===== config.mk =====
export PLATFORM = ihp-sg13g2
export DESIGN_NAME = cpu_ifetch
export DESIGN_NICKNAME = d
export VERILOG_FILES = /design/src/rtl/cpu_pkg.sv /design/src/rtl/cpu_ifetch_fifo.sv /design/src/rtl/cpu_ifetch.sv
export SDC_FILE = /design/constraint.sdc
export NUM_CORES = 1
export LEC_CHECK = 0
export BUFFER_PORTS_ARGS = -buffer_cell sg13g2_buf_2
export CELL_PAD_IN_SITES_DETAIL_PLACEMENT = 1
export CELL_PAD_IN_SITES_GLOBAL_PLACEMENT = 1
export CORE_MARGIN = 20
export CORE_UTILIZATION = 53
export DETAILED_ROUTE_END_ITERATION = 16
export PLACE_DENSITY_LB_ADDON = 0.1
export SLEW_MARGIN = 20
export SYNTH_ARGS = -nofsm -noshare
export SYNTH_HDL_FRONTEND = slang
export SYNTH_SLANG_ARGS = --single-unit

===== constraint.sdc =====
create_clock -name clk -period 2.6 [get_ports clk]
set_input_delay 0.13 -clock clk [delete_from_list [all_inputs] [get_ports clk]]
set_output_delay 0.13 -clock clk [all_outputs]
set_load 0.02 [all_outputs]

===== src/rtl/cpu_pkg.sv =====
// Shared definitions for the cpu front end: default widths, fetch FSM
// encoding and the {pc, instr} entry carried from fetch to decode.
package cpu_pkg;

    localparam int ADDR_W_DEF  = 16;
    localparam int INSTR_W_DEF = 16;

    localparam logic [1:0] IFETCH_IDLE  = 2'd0;
    localparam logic [1:0] IFETCH_WAIT  = 2'd1;
    localparam logic [1:0] IFETCH_DRAIN = 2'd2;

    typedef struct packed {
        logic [ADDR_W_DEF-1:0]  pc;
        logic [INSTR_W_DEF-1:0] instr;
    } ifetch_entry_t;

endpackage


===== src/rtl/cpu_ifetch_fifo.sv =====
// Prefetch FIFO between instruction memory and decode. The head is read
// straight from the storage registers; flush empties it in one cycle.
module cpu_ifetch_fifo #(
    parameter int WIDTH = 32,
    parameter int DEPTH = 4
) (
    input  logic                     clk,
    input  logic                     rst,
    input  logic                     i_flush,
    input  logic                     i_push,
    input  logic [WIDTH-1:0]         i_data,
    input  logic                     i_pop,
    output logic [WIDTH-1:0]         o_head,
    output logic                     o_valid,
    output logic [$clog2(DEPTH):0]   o_count
);

    localparam int PTR_W = $clog2(DEPTH);

    logic [WIDTH-1:0] r_mem [DEPTH];
    logic [PTR_W-1:0] r_rd_ptr;
    logic [PTR_W-1:0] r_wr_ptr;
    logic [PTR_W:0]   r_count;
    logic             w_pop;

    assign w_pop = i_pop && (r_count != '0);

    always_ff @(posedge clk) begin
        if (rst || i_flush) begin
            r_rd_ptr <= '0;
            r_wr_ptr <= '0;
            r_count  <= '0;
        end else begin
            if (i_push)
                r_wr_ptr <= r_wr_ptr + PTR_W'(1);
            if (w_pop)
                r_rd_ptr <= r_rd_ptr + PTR_W'(1);
            r_count <= r_count + (PTR_W+1)'(i_push) - (PTR_W+1)'(w_pop);
        end
    end

    // When full, push and pop share a slot: the head is read before the write lands.
    always_ff @(posedge clk) begin
        if (i_push)
            r_mem[r_wr_ptr] <= i_data;
    end

    assign o_head  = r_mem[r_rd_ptr];
    assign o_valid = (r_count != '0);
    assign o_count = r_count;

endmodule


===== src/rtl/cpu_ifetch.sv =====
// Instruction fetch: one outstanding word-addressed request, slot reserved
// at issue, redirect flushes the prefetch FIFO and drains any in-flight fetch.
module cpu_ifetch
    import cpu_pkg::*;
#(
    parameter int ADDR_W  = ADDR_W_DEF,
    parameter int INSTR_W = INSTR_W_DEF,
    parameter int DEPTH   = 4
) (
    input  logic               clk,
    input  logic               rst,
    input  logic               redirect_valid,
    input  logic [ADDR_W-1:0]  redirect_pc,
    output logic               imem_req,
    output logic [ADDR_W-1:0]  imem_addr,
    input  logic               imem_ack,
    input  logic [INSTR_W-1:0] imem_rdata,
    output logic               instr_valid,
    output logic [INSTR_W-1:0] instr,
    output logic [ADDR_W-1:0]  instr_pc,
    input  logic               instr_ready,
    output logic [ADDR_W-1:0]  fetch_pc
);

    localparam int CNT_W = $clog2(DEPTH) + 1;

    logic [1:0]                r_state;
    logic [ADDR_W-1:0]         r_fetch_pc;
    logic [ADDR_W-1:0]         r_req_addr;

    logic                      w_outstanding;
    logic                      w_push;
    logic                      w_pop;
    logic                      w_fifo_valid;
    logic [CNT_W-1:0]          w_count;
    logic [CNT_W-1:0]          w_cnt_after;
    logic                      w_slot_free;
    logic [ADDR_W+INSTR_W-1:0] w_head;

    assign w_outstanding = (r_state != IFETCH_IDLE);
    assign w_push        = (r_state == IFETCH_WAIT) && imem_ack && !redirect_valid;
    assign w_pop         = w_fifo_valid && instr_ready;

    // Occupancy after this edge; a slot is only free if it is not already reserved.
    assign w_cnt_after = w_count + CNT_W'(w_push) - CNT_W'(w_pop);
    assign w_slot_free = (w_cnt_after < CNT_W'(DEPTH));

    always_ff @(posedge clk) begin
        if (rst) begin
            r_state    <= IFETCH_IDLE;
            r_fetch_pc <= '0;
            r_req_addr <= '0;
        end else if (redirect_valid) begin
            r_fetch_pc <= redirect_pc;
            if (w_outstanding && !imem_ack) begin
                r_state <= IFETCH_DRAIN;
            end else begin
                r_state    <= IFETCH_WAIT;
                r_req_addr <= redirect_pc;
            end
        end else begin
            case (r_state)
                IFETCH_IDLE: begin
                    if (w_slot_free) begin
                        r_state    <= IFETCH_WAIT;
                        r_req_addr <= r_fetch_pc;
                    end
                end
                IFETCH_WAIT: begin
                    if (imem_ack) begin
                        r_fetch_pc <= r_fetch_pc + ADDR_W'(1);
                        r_req_addr <= r_fetch_pc + ADDR_W'(1);
                        r_state    <= w_slot_free ? IFETCH_WAIT : IFETCH_IDLE;
                    end
                end
                IFETCH_DRAIN: begin
                    // Stale word is dropped; fetch_pc already holds the latest target.
                    if (imem_ack) begin
                        r_state    <= IFETCH_WAIT;
                        r_req_addr <= r_fetch_pc;
                    end
                end
                default: r_state <= IFETCH_IDLE;
            endcase
        end
    end

    cpu_ifetch_fifo #(
        .WIDTH (ADDR_W + INSTR_W),
        .DEPTH (DEPTH)
    ) u_fifo (
        .clk     (clk),
        .rst     (rst),
        .i_flush (redirect_valid),
        .i_push  (w_push),
        .i_data  ({r_req_addr, imem_rdata}),
        .i_pop   (w_pop),
        .o_head  (w_head),
        .o_valid (w_fifo_valid),
        .o_count (w_count)
    );

    assign imem_req    = w_outstanding;
    assign imem_addr   = r_req_addr;
    assign instr_valid = w_fifo_valid;
    assign instr_pc    = w_head[ADDR_W+INSTR_W-1:INSTR_W];
    assign instr       = w_head[INSTR_W-1:0];
    assign fetch_pc    = r_fetch_pc;

endmodule


==> results of run 1 <==
## worst max path at each step
stage	end	slack [ps]	cells after the start
5_1_grt	instr[7]	640	4
3_5_place_dp	u_fifo.r_mem[1][6]$_DFFE_PP_	870	7
6_report	instr[7]	790	4
2_1_floorplan	u_fifo.r_mem[0][17]$_DFFE_PP_	1310	7
4_1_cts	instr[7]	710	4
3_3_place_gp	u_fifo.r_mem[2][20]$_DFFE_PP_	940	6
## state kept, by name, summed over array words and instances, names as in the netlist, named ones only
name	flops
u_fifo.r_mem	128
u_fifo.r_rd_ptr	2
fetch_pc	16
r_state	2
u_fifo.o_count	3
imem_addr	16
u_fifo.r_wr_ptr	2
## tightest hold or removal path, cell delays in order
cell	delay (ps)
buf_2	100
a21oi_1	60
nor2b_1	70
## routing by layer
metal / global-route usage (%) / up-vias / wire length (um)
Metal1: - / 2974 / -
Metal4: 0.0403 / 0 / 568
Metal2: 24.3 / 2632 / 17200
Metal5: 0 / - / 0
Metal3: 14.1 / 68 / 12800
## cell usage after synthesis (2+ instances only)
library cell	number
dfrbpq_1	171
mux2_1	131
mux4_1	32
a21oi_1	27
nand3_1	25
nand2_1	24
buf_1	22
o21ai_1	22
nand2b_1	20
nor2_1	19
nand3b_1	15
buf_8	14
inv_1	14
xor2_1	12
nor3_1	11
xnor2_1	10
a21o_1	9
nor2b_1	7
nor4_1	5
or2_1	5
buf_16	4
buf_2	4
nor3_2	4
nand4_1	3
nor2_2	3
a221oi_1	2
and3_1	2
buf_4	2
nand2_2	2
## metrics by stage
stage	util (%)	setup WS [ps]
floorplan	-	1310
global route	67.0	644
finish	67.0	787
CTS	67.0	712
global placement	60.4	937
detailed placement	60.4	869
## power breakdown
part / switching [W] / total [W] / internal, W
Clock: 0.000876 / 0.00271 / 0.00184
Combinational: 0.000304 / 0.000613 / 0.000309
Sequential: 0.0000980 / 0.00390 / 0.00380
## cells by family (layout without fill, tap and decap cells)
group | Yosys count | count (layout) | share of synthesized area [%]
AO/OA/AOI/OAI | 61 | 61 | 3.95
buffers and inverters | 61 | 247 | 5.43
multiplexers | 163 | 163 | 23.7
XOR/XNOR | 22 | 22 | 2.11
flip-flops | 171 | 171 | 55.3
AND/OR/NAND/NOR | 151 | 151 | 9.49
other | 1 | 171 | 0.0479
## cell type report
type	count	area (sq um)
fill	1601	9280
sequential	171	8380
multi-input combinational	397	5950
timing repair buffer	172	1600
clock buffer	49	1500
tie	171	1240
inverter	15	87.1
clock inverter	11	59.9
==> results.py, run 1 <==
metrics = {
    "placed_design": {
        "hpwl_mm": 22.4,
        "place_congestion": 0.544,
        "dpl-instance-area_sq_um": 17000,
        "port_buffers": 102,
        "dp.cells": 908,
    },
    "timing": {
        "finClkSkew_ps": 10.1,
        "hold_viol": 0,
        "final.setup.tns_ps": 0,
        "max_freq_mhz": 552,
        "tightest_slew_ps": 447,
        "holdWs_ps": 25.6,
        "setup_viol": 0,
        "fanout_violations": 1,
        "relSlewSlack_pct": 82.2,
        "rsz0062_at_grt": "no",
        "period_needed_ps": 1810,
        "period_share_pct": 69.7,
        "slew_violations": 0,
    },
    "global_routing": {
        "grt_overflow": 0,
        "antenna_found_initial": 0,
        "grt_pass1_vias": 6396,
        "grt_max_degree": 17,
        "grt_pass1_wl_mm": 47.0,
        "grt_usage_pct": 9.34,
    },
    "drt": {
        "dr.pass1.iters": 4,
        "antenna_violating_nets_post_route": 0,
        "detail_route.vias_per_cell": 5.75,
        "dr.first_iter.drc_count": 181,
        "route.detailed.drc": 0,
        "drt_wl_total_mm": 30.6,
        "num_vias": 5674,
        "wl_per_cell_um": 31.0,
    },
    "worst_setup_path": {
        "r2r_start": "r_state[0]$_SDFFE_PP0P_",
        "worstSetupPathType": "flip-flop to output pin",
        "cp-end-kind": "output pin",
        "worst_ep_arrival_time_ps": 1680,
        "rr_worst_depth": 5,
        "crit_path_start_kind": "flip-flop",
        "critPathMaxFanout": 8,
        "cp_common_cell": "buf_2",
        "cp_num_buf_inv": 3,
        "crit_family": "buffers and inverters",
        "critPathMaxStageDelay_ps": 320,
        "path_cells": "buf_2 -> buf_1 -> mux4_1 -> buf_2",
        "rr_endpoint": "u_fifo.r_mem[2][20]$_DFFE_PP_",
        "r2r_setup_slack_ps": 890,
        "crit_required_ps": 2470,
        "cpMaxStageDelayCell": "dfrbpq_1",
    },
    "cells_and_area": {
        "final_cells": 986,
        "area_delta_synth_final_pct": 24.2,
        "final_cell_mix": "dfrbpq_1, tiehi, mux2_1",
        "final_nets": 1014,
        "post-route-cell-area_sq_um": 18800,
        "diodes": 0,
        "drive_gt1_share_pct": 16.7,
    },
    "synth": {
        "netlist_area_sq_um": 15200,
        "synth_ff_type": "dfrbpq_1",
        "yosysUniqueCellTypes": 38,
        "seq_area_frac_synth_pct": 55.3,
        "synth.top_cell.area_share_pct": 55.3,
        "synth_area_leaders": "dfrbpq_1, mux2_1, mux4_1",
        "syn_area_per_cell_sq_um": 24.1,
        "ys_seq_elements": 171,
        "netlist_instances": 630,
        "yosysTopAreaCell": "dfrbpq_1",
        "yosysWarnings": 1,
    },
    "power": {
        "irDropWorstVdd_mv": 3.24,
        "finalPower_w": 0.00722,
        "power.density_nw_per_um2": 384,
        "power.leakage_nw": 613,
    },
    "floorplanning": {
        "pin_count": 103,
        "core_sq_um": 28100,
        "fp.dieH_um": 209,
        "die_w_um": 209,
        "core.rowCount": 44,
        "taps": 0,
        "start_util_pct": 54.0,
        "die_area_sq_um": 43700,
    },
    "run": {
        "cap_violations": 0,
    },
    "worst_hold_path": {
        "hp-start": "rst",
        "hp-class": "input pin to flip-flop",
        "hold_path_depth": 3,
        "hold_end": "fetch_pc[14]$_SDFFE_PP0P_",
    },
    "run_status": {
        "violations": "fanout limit",
        "status": "finished with violations",
    },
    "clock_tree": {
        "holdBufCountCts": 18,
        "htree_levels": 5,
        "clock_path_buffers": 3,
        "cts_buffers": 49,
        "post-cts-setup-buffers": 0,
        "clk_pin_slew_worst_paths_ps": 30,
        "cts_resized": 0,
        "cts_tree": "built",
        "cts-root-buf": "buf_8",
        "cts.sinks": 171,
        "insertion_delay_ps": 380,
    },
}
Note: power is estimated with default switching activity, not from simulation.
==> run 2: changes to the inputs <==
- ABC_AREA: unset -> 1
- CORE_UTILIZATION: 53 -> 42
- clock period: 2.6 -> 1.6 ns (I/O delays scaled with it)
==> run 2 against run 1 <==
Against the previous run: the run ends with hold timing, fanout limit, setup timing unresolved; die area is 19% higher; clock power grew 63%; wire length up 4.5%; critical path depth rose by 10; non-clock buffer count grew 95; first-iteration DRC count grew 21%; largest power group unchanged.
==> results.py, run 2 <==
metrics = {
    "floorplanning": {
        "fp.dieH_um": 229,
        "pin_count": 103,
        "die_area_sq_um": 52200,
        "core.rowCount": 49,
        "core_sq_um": 34900,
        "start_util_pct": 42.8,
        "die_w_um": 229,
        "taps": 0,
    },
    "synth": {
        "synth_common_cells": "nand2_1, dfrbpq_1, o21ai_1",
        "synth.top_cell.area_share_pct": 56.1,
        "netlist_instances": 960,
        "synth_ff_type": "dfrbpq_1",
        "synth_area_leaders": "dfrbpq_1, nand2_1, o21ai_1",
        "seq_area_frac_synth_pct": 56.1,
        "yosysWarnings": 1,
        "syn_area_per_cell_sq_um": 15.5,
        "yosysUniqueCellTypes": 29,
        "netlist_area_sq_um": 14900,
        "yosysTopAreaCell": "dfrbpq_1",
        "yosysMostFrequentCell": "nand2_1",
        "ys_seq_elements": 171,
    },
    "cells_and_area": {
        "fin_util_pct": 56.6,
        "largest_reg_flops": 128,
        "area_delta_synth_final_pct": 32.3,
        "final_cell_mix": "nand2_1, tiehi, dfrbpq_1",
        "multiInputGateArea_sq_um": 5580,
        "final_nets": 1421,
        "fillers": 2397,
        "final-seq-area_sq_um": 8380,
        "final_cells": 1393,
        "diodes": 0,
        "final_common_cell": "nand2_1",
        "drive_gt1_share_pct": 15.1,
        "regMostFlops": "u_fifo.r_mem",
    },
    "worst_setup_path": {
        "crit_required_ps": 1860,
        "worstSetupPathType": "flip-flop to flip-flop",
        "worst_ep_arrival_time_ps": 1940,
        "rr_worst_depth": 14,
        "cp-end-kind": "flip-flop",
        "critPathMaxFanout": 4,
        "crit_path_start_kind": "flip-flop",
    },
    "clock_tree": {
        "cts.sinks": 171,
        "cts-root-buf": "buf_8",
        "htree_levels": 5,
        "clock_path_buffers": 3,
        "cts_tree": "built",
        "insertion_delay_ps": 370,
        "holdBufCountCts": 28,
        "clk_pin_slew_worst_paths_ps": 30,
        "cts_buffers": 49,
    },
    "timing": {
        "relSlewSlack_pct": 90.2,
        "worst_slack_ps": -79.2,
        "holdWs_ps": -110,
        "period_share_pct": 105,
        "tightest_slew_ps": 246,
        "finClkSkew_ps": 7.76,
        "max_freq_mhz": 596,
        "rsz0062_at_grt": "yes",
        "setup_viol": 17,
        "slew_violations": 0,
        "final.setup.tns_ps": -752,
        "period_needed_ps": 1680,
        "hold_viol": 4,
        "fanout_violations": 1,
    },
    "run": {
        "cap_violations": 0,
    },
    "power": {
        "power.density_nw_per_um2": 608,
        "p_sw_share_pct": 19.1,
        "power.leakage_nw": 922,
        "seqPwrFrac_pct": 53.1,
        "irDropWorstVdd_mv": 9.23,
        "share_comb_of_total_power_pct": 10.1,
        "switchingPower_w": 0.00229,
        "p_int_w": 0.00971,
        "clkPwrFrac_pct": 36.8,
    },
    "run_status": {
        "status": "finished with violations",
        "violations": "hold timing, fanout limit, setup timing",
    },
    "drt": {
        "dr.pass1.iters": 4,
        "drt-metal2-wl_mm": 17.7,
        "metal4WireLength_um": 300,
        "drt_wl_total_mm": 31.9,
        "detail_route.vias_per_cell": 5.32,
        "dr.first_iter.drc_count": 219,
        "wl_per_cell_um": 22.9,
        "num_vias": 7413,
        "route.detailed.drc": 0,
        "wl_metal3_mm": 13.9,
        "antenna_violating_nets_post_route": 0,
    },
    "global_routing": {
        "grt_pass1_vias": 8059,
        "grt_max_degree": 17,
        "grt_usage_pct": 8.20,
        "antenna_found_initial": 0,
        "grt_pass1_wl_mm": 50.8,
        "grt_overflow": 0,
    },
    "worst_hold_path": {
        "hold_path_depth": 2,
        "hp-class": "input pin to flip-flop",
    },
    "placed_design": {
        "place_congestion": 0.529,
        "port_buffers": 102,
        "hpwl_mm": 24.1,
        "dp.cells": 1288,
    },
}
==> run 2: kinds of logic (layout without fill, tap and decap cells) <==
kind of cell / count (synthesis) / count (layout) / share of synthesized area [%]
compound gates: 309 / 309 / 19.4
flops: 171 / 171 / 56.1
buf+inv: 139 / 402 / 6.65
xor+xnor: 2 / 2 / 0.195
other cells: 1 / 171 / 0.0486
simple gates: 338 / 338 / 17.6
==> run 2: timing repair <==
action | 4_1_cts | 5_1_grt
pin swaps | 3 | 9
endpoints found under the setup margin | 25 | 53
resized for setup | 12 | 24
hold endpoints to repair | 83 | 4
setup buffers | 11 | 9
==> run 2: area by class of cell <==
| cell class | count | area share [%] |
|---|---|---|
| Clock buffer | 49 | 7.62 |
| Clock inverter | 11 | 0.303 |
| Inverter | 75 | 2.17 |
| Multi-Input combinational cell | 649 | 28.3 |
| Sequential cell | 171 | 42.5 |
| Tie cell | 171 | 6.29 |
| Timing Repair Buffer | 267 | 12.9 |
==> run 2: final timing paths <==
kind / start / endpoint / slack (ps)
min reg2reg: u_fifo.r_mem[2][29]$_DFFE_PP_ / u_fifo.r_mem[2][29]$_DFFE_PP_ / 290
min: rst / imem_addr[6]$_SDFFE_PP0P_ / -110
max: r_state[0]$_SDFFE_PP0P_ / imem_addr[5]$_SDFFE_PP0P_ / -80
max reg2reg: r_state[0]$_SDFFE_PP0P_ / imem_addr[5]$_SDFFE_PP0P_ / -80
==> run 2: through the flow <==
step                worst slack [ps]  hold slack, ps  cell area [sq um]  total power (W)
finish                         -79.2            -110              19700           0.0120
floorplan                       27.4             139              16200          0.00708
detailed placement             -92.4             274              17400          0.00755
global route                    -214            -120              19700           0.0124
global placement                24.0             276              17400          0.00753
CTS                            -13.9            -121              19600           0.0120
==> run 2: per-layer routing <==
| layer | up-vias | GRT usage, % | share of wire (%) |
|---|---|---|---|
| Metal5 | - | 0 | 0 |
| Metal2 | 3330 | 20.5 | 55 |
| Metal3 | 46 | 13.1 | 44 |
| Metal4 | 0 | 0 | 0.94 |
| Metal1 | 4037 | - | - |
==> run 2: critical path, cell delays in order, from the launching register on <==
cell      delay, ps
dfrbpq_1        190
inv_2            40
nor2_2           60
nand3_1         160
inv_2            80
nand3_1         150
xnor2_1         150
xnor2_1         120
o21ai_1         100
nor2b_2         150
buf_2           130
buf_8            70
nand3_1          70
o21ai_1          50
nor2_1           40
==> run 2: power groups by stage <==
stage,clock network [W],registers (W),logic [W]
2_1_floorplan,0,0.00643,0.000657
3_3_place_gp,0,0.00642,0.00111
3_5_place_dp,0,0.00642,0.00113
4_1_cts,0.00448,0.00637,0.00120
5_1_grt,0.00467,0.00640,0.00136
6_report,0.00442,0.00637,0.00121
==> run 3: changes to the inputs <==
- PLACE_DENSITY: unset -> 0.88
- PLACE_DENSITY_LB_ADDON: 0.1 -> unset
==> run 3 against run 2 <==
Against the previous run: the run ends with fanout limit, setup timing unresolved; highest routed layer unchanged; critical path type unchanged; critical endpoint unchanged; worst hold slack gained 140 ps; sequential share of layout area down 0.058 points; via count is 3.8% higher; non-clock buffer count down 3; register-to-register slack got worse by 20 ps; maximum frequency decreased by 1.0%; largest cell class unchanged; design area up 0.20%; wire length grew 9.4%; clock power barely moved; setup slack worse by 17 ps.
==> results.py, run 3 (same netlist as run 2, synthesis figures left out) <==
metrics = {
    "run_status": {
        "status": "finished with violations",
        "violations": "fanout limit, setup timing",
    },
    "timing": {
        "worst_slack_ps": -96.6,
        "finClkSkew_ps": 6.36,
        "relSlewSlack_pct": 88.0,
        "period_share_pct": 106,
        "hold_viol": 0,
        "max_freq_mhz": 589,
        "rsz0062_at_grt": "yes",
        "slew_violations": 0,
        "setup_viol": 13,
        "period_needed_ps": 1700,
        "tightest_slew_ps": 300,
        "fanout_violations": 1,
    },
    "floorplanning": {
        "pin_count": 103,
        "core.rowCount": 49,
        "start_util_pct": 42.8,
        "fp.dieH_um": 229,
        "core_sq_um": 34900,
        "die_w_um": 229,
        "die_area_sq_um": 52200,
        "taps": 0,
    },
    "placed_design": {
        "hpwl_mm": 25.1,
        "port_buffers": 102,
        "dpl-instance-area_sq_um": 17400,
        "place_congestion": 0.529,
    },
    "cells_and_area": {
        "area_delta_synth_final_pct": 32.5,
        "final_cell_mix": "nand2_1, tiehi, o21ai_1, dfrbpq_1, buf_2",
        "fin_util_pct": 56.8,
        "final_common_cell": "nand2_1",
        "fillers": 2410,
        "regMostFlops": "u_fifo.r_mem",
        "largest_reg_flops": 128,
        "post-route-cell-area_sq_um": 19800,
        "drive_gt1_share_pct": 15.7,
        "final_nets": 1418,
        "diodes": 0,
    },
    "drt": {
        "detail_route.vias_per_cell": 5.54,
        "wl_per_cell_um": 25.1,
        "route.detailed.drc": 0,
        "num_vias": 7695,
        "antenna_violating_nets_post_route": 0,
        "drt_wl_total_mm": 34.9,
        "dr.pass1.iters": 5,
        "dr.first_iter.drc_count": 416,
    },
    "global_routing": {
        "grt_max_degree": 17,
        "grt_pass1_wl_mm": 54.6,
        "grt_pass1_vias": 8181,
        "grt_usage_pct": 8.90,
        "antenna_found_initial": 0,
        "grt_overflow": 0,
    },
    "clock_tree": {
        "htree_levels": 5,
        "cts_tree": "built",
        "cts_buffers": 49,
        "clock_path_buffers": 3,
        "cts.sinks": 171,
        "cts-root-buf": "buf_8",
        "clk_pin_slew_worst_paths_ps": 30,
        "insertion_delay_ps": 370,
    },
    "worst_setup_path": {
        "critPathMaxFanout": 4,
        "path_cells": "inv_2 -> nor2_2 -> nand3_1 -> inv_2 -> nand3_1 -> xnor2_1 -> xnor2_1 -> o21ai_1 -> nor2b_2 -> buf_8 -> buf_8 -> o21ai_1 -> nor2_1",
        "cp-end-kind": "flip-flop",
        "crit_required_ps": 1840,
        "cpMaxStageDelayCell": "dfrbpq_2",
        "worst_ep_arrival_time_ps": 1940,
        "critPathMaxStageDelay_ps": 190,
        "crit_path_start_kind": "flip-flop",
        "worstSetupPathType": "flip-flop to flip-flop",
    },
    "power": {
        "power.density_nw_per_um2": 610,
        "power.leakage_nw": 909,
        "irDropWorstVdd_mv": 10.7,
    },
    "run": {
        "cap_violations": 0,
    },
    "worst_hold_path": {
        "hp-class": "input pin to flip-flop",
    },
}
## run 3: path summary, 6_finish.rpt
path / endpoint / cells past startpoint / from / slack (ps)
max reg2reg: imem_addr[5]$_SDFFE_PP0P_ / 13 / r_state[0]$_SDFFE_PP0P_ / -100
min: imem_addr[3]$_SDFFE_PP0P_ / 5 / redirect_pc[3] / 30
max: imem_addr[5]$_SDFFE_PP0P_ / 13 / r_state[0]$_SDFFE_PP0P_ / -100
min reg2reg: u_fifo.r_mem[0][27]$_DFFE_PP_ / 2 / u_fifo.r_mem[0][27]$_DFFE_PP_ / 290
## run 3: what timing repair did
| item | 4_1_cts | 5_1_grt |
|---|---|---|
| setup buffers | 24 | 9 |
| hold endpoints to repair | 80 | 0 |
| resized for setup | 14 | 36 |
| pin swaps | 13 | 13 |
| setup endpoints to repair | 26 | 72 |
| hold buffers | 27 | 0 |
## run 3: routing by layer
metal	part of all wire, %	track usage [%]	vias to the layer above	routed length [um]
Metal1	-	-	4031	-
Metal2	57	24.0	3535	20000
Metal3	41	12.9	129	14300
Metal4	2.0	0	0	693
Metal5	0	0	-	0
## run 3: stage by stage
step / TNS (ps) / cells / power (W) / hold WS, ps / worst slack [ps]
detailed placement: -365 / 1279 / 0.00755 / 250 / -99.7
CTS: -1.15 / 1390 / 0.0121 / 9.57 / -1.15
global placement: 0 / 1279 / 0.00750 / 248 / 29.7
floorplan: 0 / 1130 / 0.00708 / 139 / 27.4
global route: -3100 / 1390 / 0.0125 / 23.6 / -247
finish: -586 / 1390 / 0.0121 / 27.9 / -96.6
## run 3: layout make-up
cell class,count,area (sq um),share of cell area [%]
tie cells,171,1240,6.27
clock inverters,11,59.9,0.303
repair buffers,264,2570,13.0
multi-input cells,649,5580,28.2
inverters,75,437,2.21
flip-flops and latches,171,8390,42.4
clock buffers,49,1500,7.60
## run 3: where the power goes
part           internal [W]  total (W)  switching, W
sequential          0.00624    0.00638      0.000147
clock               0.00299    0.00444       0.00145
combinational      0.000487    0.00125      0.000759
total               0.00971     0.0121       0.00236
## run 3: critical path, delay by kind of cell (launching register included)
kind | cells | cell delay (ps)
buffers and inverters | 4 | 280
and+or+nand+nor | 5 | 540
DFF | 1 | 190
AOI/OAI and AO/OA | 2 | 280
xor gates and xnor gates | 2 | 280
